File: src/rtl/dmem_access_ctrl_if.sv
// Bus bundle for dmem_access_ctrl: two requester ports (MEM stage, loader),
// pipeline/status outputs and the data RAM pins.
//   slave  : the controller side (drives acks, read data, stall/busy, RAM pins)
//   master : the environment side (requesters plus the RAM's DataOut)
interface dmem_access_ctrl_if;
  // Port 0: pipeline MEM stage
  logic        p0_req;
  logic        p0_rw;
  logic [1:0]  p0_size;
  logic [31:0] p0_addr;
  logic [31:0] p0_wdata;
  logic        p0_ack;
  logic        p0_err;
  logic [31:0] p0_rdata;
  // Port 1: program/data loader
  logic        p1_req;
  logic        p1_rw;
  logic [1:0]  p1_size;
  logic [31:0] p1_addr;
  logic [31:0] p1_wdata;
  logic        p1_ack;
  logic        p1_err;
  logic [31:0] p1_rdata;
  // Pipeline and status
  logic        mem_stall;
  logic        busy;
  // RAM side
  logic        ram_enable;
  logic        ram_rw;
  logic [1:0]  ram_size;
  logic [31:0] ram_addr;
  logic [31:0] ram_wdata;
  logic [31:0] ram_rdata;

  modport slave (
    input  p0_req, p0_rw, p0_size, p0_addr, p0_wdata,
    output p0_ack, p0_err, p0_rdata,
    input  p1_req, p1_rw, p1_size, p1_addr, p1_wdata,
    output p1_ack, p1_err, p1_rdata,
    output mem_stall, busy,
    output ram_enable, ram_rw, ram_size, ram_addr, ram_wdata,
    input  ram_rdata
  );

  modport master (
    output p0_req, p0_rw, p0_size, p0_addr, p0_wdata,
    input  p0_ack, p0_err, p0_rdata,
    output p1_req, p1_rw, p1_size, p1_addr, p1_wdata,
    input  p1_ack, p1_err, p1_rdata,
    input  mem_stall, busy,
    input  ram_enable, ram_rw, ram_size, ram_addr, ram_wdata,
    output ram_rdata
  );
endinterface

File: src/rtl/dmem_access_ctrl.sv
// dmem_access_ctrl: sequencer and round-robin two-port arbiter for data_ram256x8.
// Converts each req/ack transaction into the RAM's level-sensitive
// Enable/ReadWrite sequence (SETUP with enable low, STROBE with enable high,
// DONE with ack) and returns zero-extended read data.
// Ports:
//   clk   - rising-edge clock
//   reset - synchronous, active-high reset
//   bus   - dmem_access_ctrl_if.slave: p0_*/p1_* request ports, mem_stall, busy,
//           ram_* pins towards the RAM
// Parameters:
//   ADDR_LIMIT - RAM size in bytes; a request is in range if addr + bytes <= ADDR_LIMIT
// Build option:
//   DMEM_CTRL_ALIGN_CHECK_EN - when defined, misaligned halfword/word requests
//   take the error path instead of reaching the RAM.
module dmem_access_ctrl #(
  parameter int unsigned ADDR_LIMIT = 256
) (
  input logic               clk,
  input logic               reset,
  dmem_access_ctrl_if.slave bus
);

  typedef enum logic [1:0] {StIdle, StSetup, StStrobe, StDone} state_e;

  state_e      state_q, state_d;
  logic        last_grant_q, last_grant_d;  // 0 = port 0, 1 = port 1
  logic        grant_q, grant_d;
  logic        rw_q, rw_d;
  logic [1:0]  size_q, size_d;
  logic [31:0] addr_q, addr_d;
  logic [31:0] wdata_q, wdata_d;
  logic [31:0] rdata_q, rdata_d;
  logic        err_q, err_d;

  // Arbitration result and the selected port's request fields
  logic        sel;
  logic        req_rw;
  logic [1:0]  req_size;
  logic [31:0] req_addr;
  logic [31:0] req_wdata;
  logic [2:0]  nbytes;
  logic [32:0] req_end;
  logic        misaligned;
  logic        illegal;

  always_comb begin
    // On a tie the port that did not win last time is served
    if (bus.p0_req && bus.p1_req) begin
      sel = ~last_grant_q;
    end else begin
      sel = bus.p1_req;
    end
    req_rw    = sel ? bus.p1_rw    : bus.p0_rw;
    req_size  = sel ? bus.p1_size  : bus.p0_size;
    req_addr  = sel ? bus.p1_addr  : bus.p0_addr;
    req_wdata = sel ? bus.p1_wdata : bus.p0_wdata;

    case (req_size)
      2'b00:   nbytes = 3'd1;
      2'b01:   nbytes = 3'd2;
      default: nbytes = 3'd4;
    endcase
    // 33-bit sum so addresses near 2^32 cannot wrap into range
    req_end = {1'b0, req_addr} + 33'(nbytes);

`ifdef DMEM_CTRL_ALIGN_CHECK_EN
    misaligned = ((req_size == 2'b01) && req_addr[0]) ||
                 ((req_size == 2'b10) && (req_addr[1:0] != 2'b00));
`else
    misaligned = 1'b0;
`endif

    illegal = (req_size == 2'b11) || (req_end > 33'(ADDR_LIMIT)) || misaligned;
  end

  always_comb begin
    state_d      = state_q;
    last_grant_d = last_grant_q;
    grant_d      = grant_q;
    rw_d         = rw_q;
    size_d       = size_q;
    addr_d       = addr_q;
    wdata_d      = wdata_q;
    rdata_d      = rdata_q;
    err_d        = err_q;

    case (state_q)
      StIdle: begin
        if (bus.p0_req || bus.p1_req) begin
          grant_d      = sel;
          last_grant_d = sel;
          rw_d         = req_rw;
          size_d       = req_size;
          addr_d       = req_addr;
          wdata_d      = req_wdata;
          rdata_d      = '0;
          err_d        = illegal;
          // Illegal requests skip the RAM entirely
          state_d      = illegal ? StDone : StSetup;
        end
      end
      StSetup: state_d = StStrobe;
      StStrobe: begin
        state_d = StDone;
        if (!rw_q) begin
          case (size_q)
            2'b00:   rdata_d = {24'b0, bus.ram_rdata[7:0]};
            2'b01:   rdata_d = {16'b0, bus.ram_rdata[15:0]};
            default: rdata_d = bus.ram_rdata;
          endcase
        end
      end
      StDone:  state_d = StIdle;
      default: state_d = StIdle;
    endcase
  end

  always_ff @(posedge clk) begin
    if (reset) begin
      state_q      <= StIdle;
      last_grant_q <= 1'b1;
      grant_q      <= 1'b0;
      rw_q         <= 1'b0;
      size_q       <= 2'b00;
      addr_q       <= '0;
      wdata_q      <= '0;
      rdata_q      <= '0;
      err_q        <= 1'b0;
    end else begin
      state_q      <= state_d;
      last_grant_q <= last_grant_d;
      grant_q      <= grant_d;
      rw_q         <= rw_d;
      size_q       <= size_d;
      addr_q       <= addr_d;
      wdata_q      <= wdata_d;
      rdata_q      <= rdata_d;
      err_q        <= err_d;
    end
  end

  logic drive_pins;
  logic done0;
  logic done1;

  always_comb begin
    drive_pins    = (state_q == StSetup) || (state_q == StStrobe);
    done0         = (state_q == StDone) && !grant_q;
    done1         = (state_q == StDone) && grant_q;

    bus.ram_enable = (state_q == StStrobe);
    bus.ram_rw     = drive_pins & rw_q;
    bus.ram_size   = drive_pins ? size_q  : 2'b00;
    bus.ram_addr   = drive_pins ? addr_q  : '0;
    bus.ram_wdata  = drive_pins ? wdata_q : '0;

    bus.p0_ack     = done0;
    bus.p0_err     = done0 & err_q;
    bus.p0_rdata   = done0 ? rdata_q : '0;
    bus.p1_ack     = done1;
    bus.p1_err     = done1 & err_q;
    bus.p1_rdata   = done1 ? rdata_q : '0;

    bus.mem_stall  = bus.p0_req & ~done0;
    bus.busy       = (state_q != StIdle);
  end

endmodule

File: src/flat_wrapper.sv
// flat-port wrapper written by rule: the top's interface ports become plain ports
module dmem_access_ctrl_flat 
#(
  parameter int unsigned ADDR_LIMIT = 256
)
  (clk, reset, bus_p0_req, bus_p0_rw, bus_p0_size, bus_p0_addr, bus_p0_wdata, bus_p0_ack, bus_p0_err, bus_p0_rdata, bus_p1_req, bus_p1_rw, bus_p1_size, bus_p1_addr, bus_p1_wdata, bus_p1_ack, bus_p1_err, bus_p1_rdata, bus_mem_stall, bus_busy, bus_ram_enable, bus_ram_rw, bus_ram_size, bus_ram_addr, bus_ram_wdata, bus_ram_rdata);
  dmem_access_ctrl_if bus_i ();
  input logic clk;
  input logic reset;
  input wire logic [$bits(bus_i.p0_req)-1:0] bus_p0_req;
  input wire logic [$bits(bus_i.p0_rw)-1:0] bus_p0_rw;
  input wire logic [$bits(bus_i.p0_size)-1:0] bus_p0_size;
  input wire logic [$bits(bus_i.p0_addr)-1:0] bus_p0_addr;
  input wire logic [$bits(bus_i.p0_wdata)-1:0] bus_p0_wdata;
  output wire logic [$bits(bus_i.p0_ack)-1:0] bus_p0_ack;
  output wire logic [$bits(bus_i.p0_err)-1:0] bus_p0_err;
  output wire logic [$bits(bus_i.p0_rdata)-1:0] bus_p0_rdata;
  input wire logic [$bits(bus_i.p1_req)-1:0] bus_p1_req;
  input wire logic [$bits(bus_i.p1_rw)-1:0] bus_p1_rw;
  input wire logic [$bits(bus_i.p1_size)-1:0] bus_p1_size;
  input wire logic [$bits(bus_i.p1_addr)-1:0] bus_p1_addr;
  input wire logic [$bits(bus_i.p1_wdata)-1:0] bus_p1_wdata;
  output wire logic [$bits(bus_i.p1_ack)-1:0] bus_p1_ack;
  output wire logic [$bits(bus_i.p1_err)-1:0] bus_p1_err;
  output wire logic [$bits(bus_i.p1_rdata)-1:0] bus_p1_rdata;
  output wire logic [$bits(bus_i.mem_stall)-1:0] bus_mem_stall;
  output wire logic [$bits(bus_i.busy)-1:0] bus_busy;
  output wire logic [$bits(bus_i.ram_enable)-1:0] bus_ram_enable;
  output wire logic [$bits(bus_i.ram_rw)-1:0] bus_ram_rw;
  output wire logic [$bits(bus_i.ram_size)-1:0] bus_ram_size;
  output wire logic [$bits(bus_i.ram_addr)-1:0] bus_ram_addr;
  output wire logic [$bits(bus_i.ram_wdata)-1:0] bus_ram_wdata;
  input wire logic [$bits(bus_i.ram_rdata)-1:0] bus_ram_rdata;
  assign bus_i.p0_req = bus_p0_req;
  assign bus_i.p0_rw = bus_p0_rw;
  assign bus_i.p0_size = bus_p0_size;
  assign bus_i.p0_addr = bus_p0_addr;
  assign bus_i.p0_wdata = bus_p0_wdata;
  assign bus_p0_ack = bus_i.p0_ack;
  assign bus_p0_err = bus_i.p0_err;
  assign bus_p0_rdata = bus_i.p0_rdata;
  assign bus_i.p1_req = bus_p1_req;
  assign bus_i.p1_rw = bus_p1_rw;
  assign bus_i.p1_size = bus_p1_size;
  assign bus_i.p1_addr = bus_p1_addr;
  assign bus_i.p1_wdata = bus_p1_wdata;
  assign bus_p1_ack = bus_i.p1_ack;
  assign bus_p1_err = bus_i.p1_err;
  assign bus_p1_rdata = bus_i.p1_rdata;
  assign bus_mem_stall = bus_i.mem_stall;
  assign bus_busy = bus_i.busy;
  assign bus_ram_enable = bus_i.ram_enable;
  assign bus_ram_rw = bus_i.ram_rw;
  assign bus_ram_size = bus_i.ram_size;
  assign bus_ram_addr = bus_i.ram_addr;
  assign bus_ram_wdata = bus_i.ram_wdata;
  assign bus_i.ram_rdata = bus_ram_rdata;
  dmem_access_ctrl #(.ADDR_LIMIT(ADDR_LIMIT)) u_core (.clk(clk), .reset(reset), .bus(bus_i));
endmodule
File: config.mk
export PLATFORM = asap7
export DESIGN_NAME = dmem_access_ctrl_flat
export DESIGN_NICKNAME = d
export VERILOG_FILES = /design/src/rtl/dmem_access_ctrl_if.sv /design/src/rtl/dmem_access_ctrl.sv /design/src/flat_wrapper.sv
export SDC_FILE = /design/constraint.sdc
export NUM_CORES = 1
export LEC_CHECK = 0
export ABC_AREA = 1
export BUFFER_PORTS_ARGS = -buffer_cell BUFx2_ASAP7_75t_R
export CORE_ASPECT_RATIO = 0.5
export CORE_UTILIZATION = 56
export CORNER = BC
export CTS_BUF_LIST = BUFx4_ASAP7_75t_R BUFx8_ASAP7_75t_R BUFx16f_ASAP7_75t_R
export DETAILED_ROUTE_END_ITERATION = 8
export PLACE_DENSITY = 0.91
export SYNTH_ARGS = -nofsm -noshare
export SYNTH_HDL_FRONTEND = slang
export SYNTH_SLANG_ARGS = --single-unit
export TNS_END_PERCENT = 20
File: constraint.sdc
# times in ps, capacitances in fF
create_clock -name clk -period 517 [get_ports clk]
set_input_delay 51.7 -clock clk [delete_from_list [all_inputs] [get_ports clk]]
set_output_delay 51.7 -clock clk [all_outputs]
set_load 2 [all_outputs]
# == Word level (Yosys, flattened, before mapping) ==
# Cells that the tools add are included.
# op_classes
n_addsub,1
n_lt_le_gt_ge,1
n_eq_ne,8
mux,18
bitwise_logic,6
reduce_logical,14
# op_table
op,count
32-bit two-way mux,8
32-bit case mux with 2 select lines,2
32-bit by 3-bit adder with 33-bit output,1
33-bit by 9-bit greater-than comparator with 1-bit output (second input constant),1
2-bit two-way mux,4
2-bit case mux with 4 select lines,1
2-bit by 1-bit == test with 1-bit output (second input constant),3
2-bit == test (second input constant),3
2-bit logical NOT,3
3-bit case mux with 2 select lines,1
1-bit bitwise AND,4
2-bit nonzero test,2
1-bit logical AND,3
1-bit logical OR,3
3-bit AND reduction,1
1-bit two-way mux,2
2-bit by 1-bit inequality test with 1-bit output (second input constant),1
2-bit inequality test (second input constant),1
1-bit inverter,2
2-bit AND reduction,1
1-bit logical NOT,1
# word_totals
ff_bits,104
wordCells,57

# == Logic depth before layout (Yosys ltp) ==
# Gate-level depths: netlist (run 1).
# depth
word_depth,11
mapped_depth,19

# == Least setup slack after synthesis (run 1) ==
# Ideal clock, no wire load.
# synth_path
path_kind,input to register
start,input port bus_p0_req
end,register u_core.state_q[1]
setup_ps,15.1
t_arrival_ps,294.1
required_ps,501.9
slack_ps,207.8
path_stages,17
path_buffers,1
path_cell_list,INVx2 -> OAI21x1 -> BUFx6f -> NAND2x1 -> NAND2x1 -> NOR2x1 -> NAND2x1 -> NOR2x2 -> NAND3x2 -> NOR2x2 -> NAND3x1 -> XOR2x2 -> NAND2x1 -> NOR2x1 -> NAND2x1 -> NOR2x1 -> AOI21x1
# synth_via
elab_chain_cells,11
elab_cells_between_ends,16
cone_classes,add/sub (1); order compare (1); eq/ne (3); mux (7); reduce/logical (4)
# synth_rtl
item,line,text
"start, declared",flat_wrapper.sv:10,input wire logic [$bits(bus_i.p0_req)-1:0] bus_p0_req;
1-bit logical AND,dmem_access_ctrl.sv:48,if (bus.p0_req && bus.p1_req) begin
1-bit two-way mux,dmem_access_ctrl.sv:48,
2-bit two-way mux,dmem_access_ctrl.sv:54,req_size = sel ? bus.p1_size : bus.p0_size;
2-bit by 1-bit == test with 1-bit output or 2-bit logical NOT (tied branches),dmem_access_ctrl.sv:58,case (req_size)
3-bit case mux with 2 select lines,dmem_access_ctrl.sv:58,
32-bit by 3-bit adder with 33-bit output,dmem_access_ctrl.sv:64,"req_end = {1'b0, req_addr} + 33'(nbytes);"
33-bit by 9-bit greater-than comparator with 1-bit output,dmem_access_ctrl.sv:73,illegal = (req_size == 2'b11) || (req_end > 33'(ADDR_LIMIT)) || misaligned;
1-bit logical OR,dmem_access_ctrl.sv:73,
2-bit two-way mux,dmem_access_ctrl.sv:99,state_d = illegal ? StDone : StSetup;
2-bit two-way mux,dmem_access_ctrl.sv:89,if (bus.p0_req || bus.p1_req) begin
2-bit case mux with 4 select lines,dmem_access_ctrl.sv:87,case (state_q)
"end signal, assigned",dmem_access_ctrl.sv:120,state_q <= StIdle;
"end signal, assigned",dmem_access_ctrl.sv:130,state_q <= state_d;
"end, declared",dmem_access_ctrl.sv:25,"state_e state_q, state_d;"
# Several ways; a longest one is shown, not always the timed one. The select of a mux whose other input is x is not followed.
# A chain may end at the register's enable or synchronous reset.

# == Final worst setup path (run 1) ==
# layout_path
start,register u_core.last_grant_q
end,register u_core.err_q
# layout_via
elab_chain_cells,8
elab_cells_between_ends,11
cone_classes,add/sub (1); order compare (1); eq/ne (2); mux (4); bitwise (1); reduce/logical (2)
# layout_rtl
item,line,text
"start, declared",dmem_access_ctrl.sv:26,"logic last_grant_q, last_grant_d;"
"start signal, assigned",dmem_access_ctrl.sv:131,last_grant_q <= last_grant_d;
1-bit inverter *,dmem_access_ctrl.sv:49,sel = ~last_grant_q;
1-bit two-way mux *,dmem_access_ctrl.sv:48,
2-bit two-way mux,dmem_access_ctrl.sv:54,
2-bit by 1-bit == test with 1-bit output or 2-bit logical NOT (tied branches),dmem_access_ctrl.sv:58,
3-bit case mux with 2 select lines,dmem_access_ctrl.sv:58,
32-bit by 3-bit adder with 33-bit output,dmem_access_ctrl.sv:64,
33-bit by 9-bit greater-than comparator with 1-bit output,dmem_access_ctrl.sv:73,
1-bit logical OR *,dmem_access_ctrl.sv:73,
"end signal, assigned",dmem_access_ctrl.sv:138,err_q <= err_d;
"end, declared",dmem_access_ctrl.sv:33,"logic err_q, err_d;"
# Mark *: on every way between the ends. The rest lies on a longest branch, timed or not.

==> metrics.txt, run 1 <==
Cell variety after synth=33; WL M3=1240 microns; GP Congestion=slightly below 0.6; M4 routed wirelength=between 200 and 250 microns; R2R setup slack=155 ps; Compound-Gate Fraction of Synth Area=26.0%; final wirelength=around 2600 microns; Post-Syn Area=109 sq um; crit end category=flop; share of cells above drive strength 1=between 30% and 40%; DRC viols=0; RSZ-0062 raised after global routing=no; CTS buffer count=9; PostCTS Resize Cnt=0; final-report max-slew violation count=0; H-tree levels=3; endpoints failing hold=0; YS warnings=1; top routing layer in use=M5; FP Rows=36; pre-CTS setup slack=129 ps; Vert. Die Dim=11.9 microns; final cell count without fillers=1,321; XOR/XNOR Fraction of Synth Area=less than 1%; leakage power=77.9 nW; CP Launch Type=flop; relative slew slack=16.7%; die width=roughly 22 microns; root cell of the clock tree=BUFx4; # clock sinks=104; clock latency at the later pin of the worst-skew pair=between 40 and 50 ps; worst min-delay path category=input pin to flop; reg2reg end=u_core.err_q$_SDFFE_PP0P_; Worst Setup SP=u_core.last_grant_q$_SDFFE_PP1P_; gr usage total=12.0%; Yosys top cell by area=DFFHQNx1; Worst R2R Path Depth=16; Critical Path Sink=u_core.err_q$_SDFFE_PP0P_; Ports=between 300 and 400; final setup vio count=0; Starting Density=57.1%; Worst-Margin Slew=between 200 and 300 ps; hold path start=bus_ram_rdata[9]; Hold Path Depth=3; placed instance count=roughly 1.3k; synthesis-stage register bit count=around 100; WP data arrival=about 400 ps; Max Cap Viol=0; post-synth top area share=~28%; sequential element share of the synthesized area=between 20% and 30%; Synth area leaders=DFFHQNx1, AO21x1, NAND2x1; worst-path maximum fanout=40; hold buffers post-CTS=0; Clock Path Buffers=2; core area=191 sq um; Syn Inst Count=985; diode count=0; Net Count, Synth=1,155; grt total ovfl=0; first-pass GRT wire length=4090 microns; status=finished, final reports clean; period utilization=70.1%; synthesis-to-finish area growth=20.8%; post-synthesis simple-gate area fraction=34.1%; Reg-to-Reg Start=u_core.last_grant_q$_SDFFE_PP1P_; Max IR drop VDD=2.95 mV; First-pass DRT Iterations=4; vias in the first global route=approximately 8.8k; CTS clk-pin slew, worst paths=roughly 23 ps; setup TNS=0 ps; commonest cells after routing, fill and taps aside=BUFx2, INVx1, AO21x1, NAND2x1, DFFHQNx1; syn_area_per_cell=~0.11 sq um; Critical Path RT=553 ps; main combinational cell family by area after synthesis=simple AND/OR/NAND/NOR gates; Routed M2 length=915 microns; antenna-violating nets left=0; fin crit period=362 ps; clk_skew=3.47 ps; post-CTS setup buffers=0; Avg WL per Cell=1.98 microns; Buffers on Ports=307; Fillers=a little over 1k; Setup Crit Path Kind=flop to flop; drt via density=7.13; multi-input logic area=66.4 sq um; die area=258 sq um; number of DRC markers in iteration 0=between 200 and 250; largest net degree at the start of global routing=80; pwr dens=around 7000 nW/um^2; commonest non-fill, non-tap cell in the layout=BUFx2; CTS tree=built; Final WS setup=155 ps; layout net count=~1.4k; fraction of the mapped netlist area in adder cells=0%; DR vias=9,424; register area=30.3 sq um; detailed placement HPWL=about 2100 microns; fmax=around 2800 MHz
## flip-flops by register name (all words and copies together) (netlist names), 2 cells and up
| signal | flops |
|---|---|
| u_core.addr_q | 32 |
| u_core.rdata_q | 32 |
| u_core.wdata_q | 32 |
| u_core.size_q | 2 |
| u_core.state_q | 2 |
## critical path, cell delays in order, from the launching register on
cell,delay [ps]
DFFHQNx1,44
OAI21x1,15
BUFx3,42
NAND2x1,27
OAI21x1,23
NAND2x2,24
NOR2x2,18
AND2x4,21
INVx2,10
NOR3x2,18
NAND3x1,14
NAND2x1,9
NAND2x1,10
NOR2x1,11
NAND3x1,12
NOR2x1,15
AOI21x1,10
## per-layer routing
layer / vias to the layer above / GRT usage [%]
M3: 675 / 24.4
M7: - / 0
M6: 0 / 0
M1: 3705 / -
M2: 4786 / 25.3
M4: 258 / 3.38
M5: 0 / 5.37
## where the power goes
| group | total [mW] | switching (mW) | internal [mW] |
|---|---|---|---|
| combinational | 0.326 | 0.186 | 0.139 |
| clock | 0.221 | 0.104 | 0.117 |
| sequential | 0.365 | 0.0195 | 0.346 |
## cells in the mapped netlist
library cell	instances
INVx1	150
AO21x1	120
NAND2x1	111
DFFHQNx1	104
NOR2x1	104
AND3x1	75
BUFx2	61
OA211x2	50
AOI21x1	48
AND2x2	34
OAI21x1	25
OA21x2	15
NAND3x1	14
NAND2x2	10
AO22x1	8
AO32x1	8
NOR2x2	8
NOR3x1	6
BUFx6f	5
INVx2	5
NOR3x2	4
AND2x4	3
NAND3x2	3
XOR2x2	3
AND4x1	2
BUFx3	2
INVx3	1
INVx4	1
OR3x1	1
OR4x1	1
OR5x1	1
XNOR2x2	1
XOR2x1	1
## final cells by class
| class | count | area share, % |
|---|---|---|
| Multi-Input combinational cell | 656 | 50.4 |
| Sequential cell | 104 | 23.0 |
| Timing Repair Buffer | 316 | 17.8 |
| Inverter | 157 | 5.34 |
| Clock buffer | 15 | 1.77 |
| Tap cell | 72 | 1.59 |
| Clock inverter | 1 | 0.0554 |
## worst min path at each step
| stage | endpoint |
|---|---|
| global route | u_core.rdata_q[12]$_SDFFE_PP0P_ |
| floorplan | u_core.err_q$_SDFFE_PP0P_ |
| CTS | u_core.rdata_q[10]$_SDFFE_PP0P_ |
| global placement | u_core.addr_q[29]$_SDFFE_PP0P_ |
| detailed placement | u_core.addr_q[30]$_SDFFE_PP0P_ |
| finish | u_core.rdata_q[9]$_SDFFE_PP0P_ |
## kinds of logic after synthesis
logic type | after synthesis
compound gates | 274
flops | 104
xor+xnor | 5
simple gates | 377
buf+inv | 225
## metrics by stage
| step | total power [mW] | hold slack, ps | area, sq um | util, % |
|---|---|---|---|---|
| floorplan | 0.629 | 44.1 | 109 | - |
| global placement | 0.695 | 46.9 | 129 | 67.5 |
| detailed placement | 0.700 | 47.1 | 129 | 67.7 |
| CTS | 0.911 | 23.9 | 132 | 68.9 |
| global route | 0.936 | 21.9 | 132 | 68.9 |
| finish | 0.912 | 24.5 | 132 | 68.9 |
(Power assumes the default switching activity.)
==> run 2, diff against run 1 <==
- ABC_AREA: 1 -> 0
- CORE_UTILIZATION: 56 -> 46
- PLACE_DENSITY: 0.91 -> 0.82
- clock period: 517 -> 330 ps (I/O delays scaled with it)
==> run 2 against run 1 <==
Die area grew 8.2%. Utilization decreased by 11 points. First-iteration DRC count up 3.1%. Combinational power is 29% higher. Highest routed layer unchanged. Via count down 7.6%. Worst setup slack worse by 140 ps. Largest cell class unchanged. Final area decreased by 8.8%.
==> metrics.txt, run 2 <==
relative slew slack=62.3%; syn_area_per_cell=0.118 sq um; Sw Pwr=~0.42 mW; RSZ-0062 raised after global routing=no; Post-Syn Area=~98 sq um; PostCTS Resize Cnt=0; Fillers=roughly 1.1k; Setup Crit Path Kind=flop to flop; final cell count without fillers=about 1.2k; Final Util=58.4%; core area=206 sq um; drt via density=7.41; leakage power=around 76 nW; clock share of power=23.6%; Synth area leaders=DFFHQNx1, NOR2x1, OA211x2; grt total ovfl=0; first-pass GRT wire length=between 3000 and 4000 microns; detailed placement HPWL=roughly 2000 microns; Vert. Die Dim=12.3 microns; endpoints failing hold=0; fin crit period=313 ps; Yosys top cell by area=DFFHQNx1; Max IR drop VDD=3.46 mV; root cell of the clock tree=BUFx4; Routed M2 length=890 microns; M4 routed wirelength=262 microns; # clock sinks=104; biggest regs=u_core.addr_q (32), u_core.rdata_q (32), u_core.wdata_q (32); commonest cells after routing, fill and taps aside=BUFx2, NOR2x1, DFFHQNx1, OA211x2, AND2x2; Syn Inst Count=832; Avg WL per Cell=2.19 microns; Post-synth top cells=NOR2x1, DFFHQNx1, OA211x2; period utilization=94.7%; Ports=308; synthesis-to-finish area growth=22.5%; gr usage total=10.9%; Max Cap Viol=0; fmax=approximately 3200 MHz; Clock Path Buffers=2; die area=279 sq um; R2R setup slack=between 15 and 20 ps; cell-internal power=between 0.8 and 0.9 mW; Critical Path RT=380 ps; Starting Density=between 40% and 50%; Buffers on Ports=307; First-pass DRT Iterations=4; final wirelength=2580 microns; setup TNS=0 ps; sw frac=32.3%; Post-synth top flop=DFFHQNx1; WP data arrival=363 ps; Comb power frac=32.5%; final setup vio count=0; clock latency at the later pin of the worst-skew pair=51 ps; CP Launch Type=flop; commonest non-fill, non-tap cell in the layout=BUFx2; status=finished, final reports clean; pwr dens=10,800 nW/um^2; GP Congestion=approximately 0.56; clk_skew=approximately 3.7 ps; CTS buffer count=9; crit end category=flop; share of flip-flops with an asynchronous set or reset=0%; H-tree levels=3; synthesis-stage register bit count=between 100 and 150; hold buffers post-CTS=0; DR vias=around 8.7k; diode count=0; die width=around 23 microns; Sequential Power Share=44.0%; post-CTS setup buffers=0; top routing layer in use=M5; placed instance count=1,160; final-report max-slew violation count=0; WL M3=1210 microns; YS warnings=1; share of cells above drive strength 1=between 50% and 60%; sequential element share of the synthesized area=30.9%; worst min-delay path category=input pin to flop; CTS clk-pin slew, worst paths=approximately 23 ps; Hold Slack=between 4 and 5 ps; FP Rows=37; worst-path maximum fanout=22; Cell variety after synth=34; DRC viols=0; layout net count=around 1.3k; Net Count, Synth=1,002; top-count cell post-synth=NOR2x1; Worst-Margin Slew=121 ps; CTS tree=built; number of DRC markers in iteration 0=230; post-synth top area share=30.9%; Power, Total=around 1.3 mW; antenna-violating nets left=0; vias in the first global route=8,258; largest net degree at the start of global routing=60
[run 2: cell types whose count changed after synthesis, moves of 14 or more]
cell     delta
AO21x1     -46
OA211x2    +42
OAI21x1    -23
AND3x1     -46
OR3x1      +22
NOR2x1     +36
AND2x2     +54
INVx1     -110
NAND3x1    -14
AOI21x1    -38
NAND2x1    -37
[run 2: cells by family after synthesis]
logic type	synth area share, %
XOR/XNOR	1.15
buffers and inverters	8.27
AO/OA/AOI/OAI	24.7
AND/OR/NAND/NOR	34.9
flip-flops	30.9
[run 2: layout make-up]
type                            instances  area (sq um)  share of cell area (%)
Clock buffer                           13          1.76                    1.47
Multi-Input combinational cell        618          59.6                    49.7
Sequential cell                       104          30.3                    25.3
Clock inverter                          3         0.233                   0.194
Timing Repair Buffer                  323          24.1                    20.1
Tap cell                               74          2.16                    1.80
Inverter                               41          1.84                    1.53
[run 2: stage by stage]
| step | cell area, sq um | setup WS, ps |
|---|---|---|
| 2_1_floorplan | 98.0 | 54.5 |
| 3_3_place_gp | 118 | 15.6 |
| 3_5_place_dp | 118 | 12.1 |
| 4_1_cts | 120 | 20.5 |
| 5_1_grt | 120 | 13.4 |
| 6_report | 120 | 17.3 |
[run 2: worst paths after layout]
check | from | endpoint | depth (start not counted)
max | u_core.last_grant_q$_SDFFE_PP1P_ | u_core.err_q$_SDFFE_PP0P_ | 9
min | bus_ram_rdata[10] | u_core.rdata_q[10]$_SDFFE_PP0P_ | 3
max reg2reg | u_core.last_grant_q$_SDFFE_PP1P_ | u_core.err_q$_SDFFE_PP0P_ | 9
min reg2reg | u_core.rdata_q[23]$_SDFFE_PP0P_ | u_core.rdata_q[23]$_SDFFE_PP0P_ | 2
[run 2: power by group through the flow]
stage / logic [mW] / registers [mW] / clock network [mW]
after floorplan: 0.328 / 0.580 / 0
after global placement: 0.414 / 0.586 / 0
after detailed placement: 0.416 / 0.586 / 0
after CTS: 0.418 / 0.568 / 0.308
after global routing: 0.438 / 0.571 / 0.322
final: 0.419 / 0.568 / 0.304
[run 2: per-layer routing]
metal  vias up  GRT usage, %
M7           -             0
M6           0             0
M5           0          4.85
M4         236          3.51
M3         622          22.0
M2        4472          23.1
M1        3379             -
[run 2: worst max-delay path, stage by stage, from the launching register on]
cell and delay (ps):
DFFHQNx1 58, OAI21x1 24, BUFx6f 23, AO21x1 26
OA211x2 34, AND4x2 39, AND4x2 28, XNOR2x2 25
OR5x1 31, OA31x2 19
==> run 3, diff against run 2 <==
- CORE_UTILIZATION: 46 -> 47
- CTS_BUF_LIST: BUFx4_ASAP7_75t_R BUFx8_ASAP7_75t_R BUFx16f_ASAP7_75t_R -> BUFx4_ASAP7_75t_R
- PLACE_DENSITY: 0.82 -> 0.84
- clock period: 330 -> 260 ps (I/O delays scaled with it)
==> run 3 against run 2 <==
The flow now finishes with violations (negative setup slack). Non-clock buffer count up 76. Power up 26%. Maximum frequency up 15%. Register-to-register slack worse by 29 ps. Flip-flop and latch count unchanged. Routed wire length up 1.2%. Worst hold slack better by 0.34 ps. Die area down 1.9%. Utilization up 3.7 points. Combinational power up 42%. Largest cell class unchanged.
==> metrics.txt, run 3 (synthesized netlist as in run 2, its figures left out) <==
pwr dens=12,900 nW/um^2; final-report max-slew violation count=0; antenna-violating nets left=0; Setup Crit Path Kind=flop to flop; Vert. Die Dim=approximately 12 microns; Max Cap Viol=0; core area=between 200 and 250 sq um; Buffers on Ports=slightly above 300; leakage power=81.2 nW; fmax=3680 MHz; crit end category=flop; Worst Setup SP=u_core.last_grant_q$_SDFFE_PP1P_; root cell of the clock tree=BUFx4; commonest non-fill, non-tap cell in the layout=BUFx2; CTS buffer count=9; DR vias=9,029; Critical Path RT=309 ps; diode count=0; M4 routed wirelength=269 microns; Power, Total=1.63 mW; Hold Path Depth=5; worst min-delay path category=input pin to flop; H-tree levels=3; Routed M2 length=910 microns; RSZ-0062 raised after global routing=yes; gr usage total=11.1%; CP Launch Type=flop; Clock Path Buffers=2; fin crit period=272 ps; final wirelength=2610 microns; FP Rows=37; Worst-Margin Slew=140 ps; relative slew slack=56.3%; die area=274 sq um; endpoints failing hold=0; die width=approximately 22 microns; pre-CTS setup slack=-17.5 ps; Worst R2R Path Depth=9; first-pass GRT wire length=around 4000 microns; largest net degree at the start of global routing=77; final setup vio count=2; First-pass DRT Iterations=4; clk_skew=3.50 ps; detailed placement HPWL=2070 microns; setup TNS=-23.1 ps; biggest regs=u_core.addr_q (32), u_core.rdata_q (32), u_core.wdata_q (32); Avg WL per Cell=2.09 microns; WP data arrival=321 ps; # clock sinks=104; final cell count without fillers=roughly 1.3k; drt via density=7.21; layout net count=between 1k and 1.5k; Max IR drop VDD=3.71 mV; share of cells above drive strength 1=a little under three fifths; CTS clk-pin slew, worst paths=23 ps; Ports=308; clock latency at the later pin of the worst-skew pair=51 ps; commonest cells after routing, fill and taps aside=BUFx2, NOR2x1, DFFHQNx1, OA211x2, AND2x2; Starting Density=roughly half; status=finished, violations left; vias in the first global route=around 8.5k; hold path start=bus_ram_rdata[31]; Final WS setup=-11.8 ps; DRC viols=0; failing checks=negative setup slack; period utilization=105%; Reg-to-Reg Start=u_core.last_grant_q$_SDFFE_PP1P_; synthesis-to-finish area growth=28.9%; CTS tree=built; GP Congestion=0.572; worst-path maximum fanout=7; WL M3=1210 microns; placed instance count=approximately 1.2k; number of DRC markers in iteration 0=199; grt total ovfl=0
## run 3: worst paths after layout
kind | end | slack (ps)
worst max register to register | u_core.err_q$_SDFFE_PP0P_ | -12
worst min-delay path | u_core.rdata_q[31]$_SDFFE_PP0P_ | 4
worst min register to register | u_core.rdata_q[26]$_SDFFE_PP0P_ | 55
worst max-delay path | u_core.err_q$_SDFFE_PP0P_ | -12
## run 3: stage by stage
step	hold slack, ps	util (%)	cell area [sq um]
after floorplan	40.4	-	98.0
after global placement	52.1	60.1	122
after detailed placement	52.3	60.1	122
after CTS	0.0182	61.4	125
after global routing	1.12	62.1	126
final	4.40	62.1	126
## run 3: routing by layer
metal	track usage (%)	share of wire, %	vias up
M6	0	0	2
M5	4.99	8.4	2
M1	-	-	3536
M7	0	0	-
M2	23.4	35	4576
M4	3.86	10	250
M3	22.2	46	663
## run 3: power by group
part	switching, mW	total, mW	leakage, nW	internal, mW
sequential	0.0458	0.718	16.8	0.672
combinational	0.287	0.596	63.3	0.309
clock	0.208	0.312	1.05	0.104
total	0.540	1.63	81.2	1.09
## run 3: critical path, cell delays in order, from the launching register on
cell,delay [ps]
DFFHQNx1,50
BUFx3,22
OA211x2,21
AO21x1,15
OA211x2,27
AND4x2,31
AND4x2,27
XNOR2x2,25
OR5x1,34
OA31x2,19
## run 3: area by class of cell
cell class / instances / area [sq um]
timing repair buffer: 399 / 30.7
tap: 74 / 2.16
sequential: 104 / 30.3
clock inverter: 6 / 0.437
inverter: 41 / 1.84
clock buffer: 10 / 1.02
multi-input combinational: 619 / 59.8
fill: 1053 / 77.1
## run 3: repair_timing
action | in CTS | in global routing
resized for setup | 1 | 5
setup buffers | 1 | 10
hold buffers | 11 | 5
pin swaps | 5 | 1
hold endpoints to repair | 11 | 5
gates cloned | 1 | 2
endpoints found under the setup margin | 9 | 45
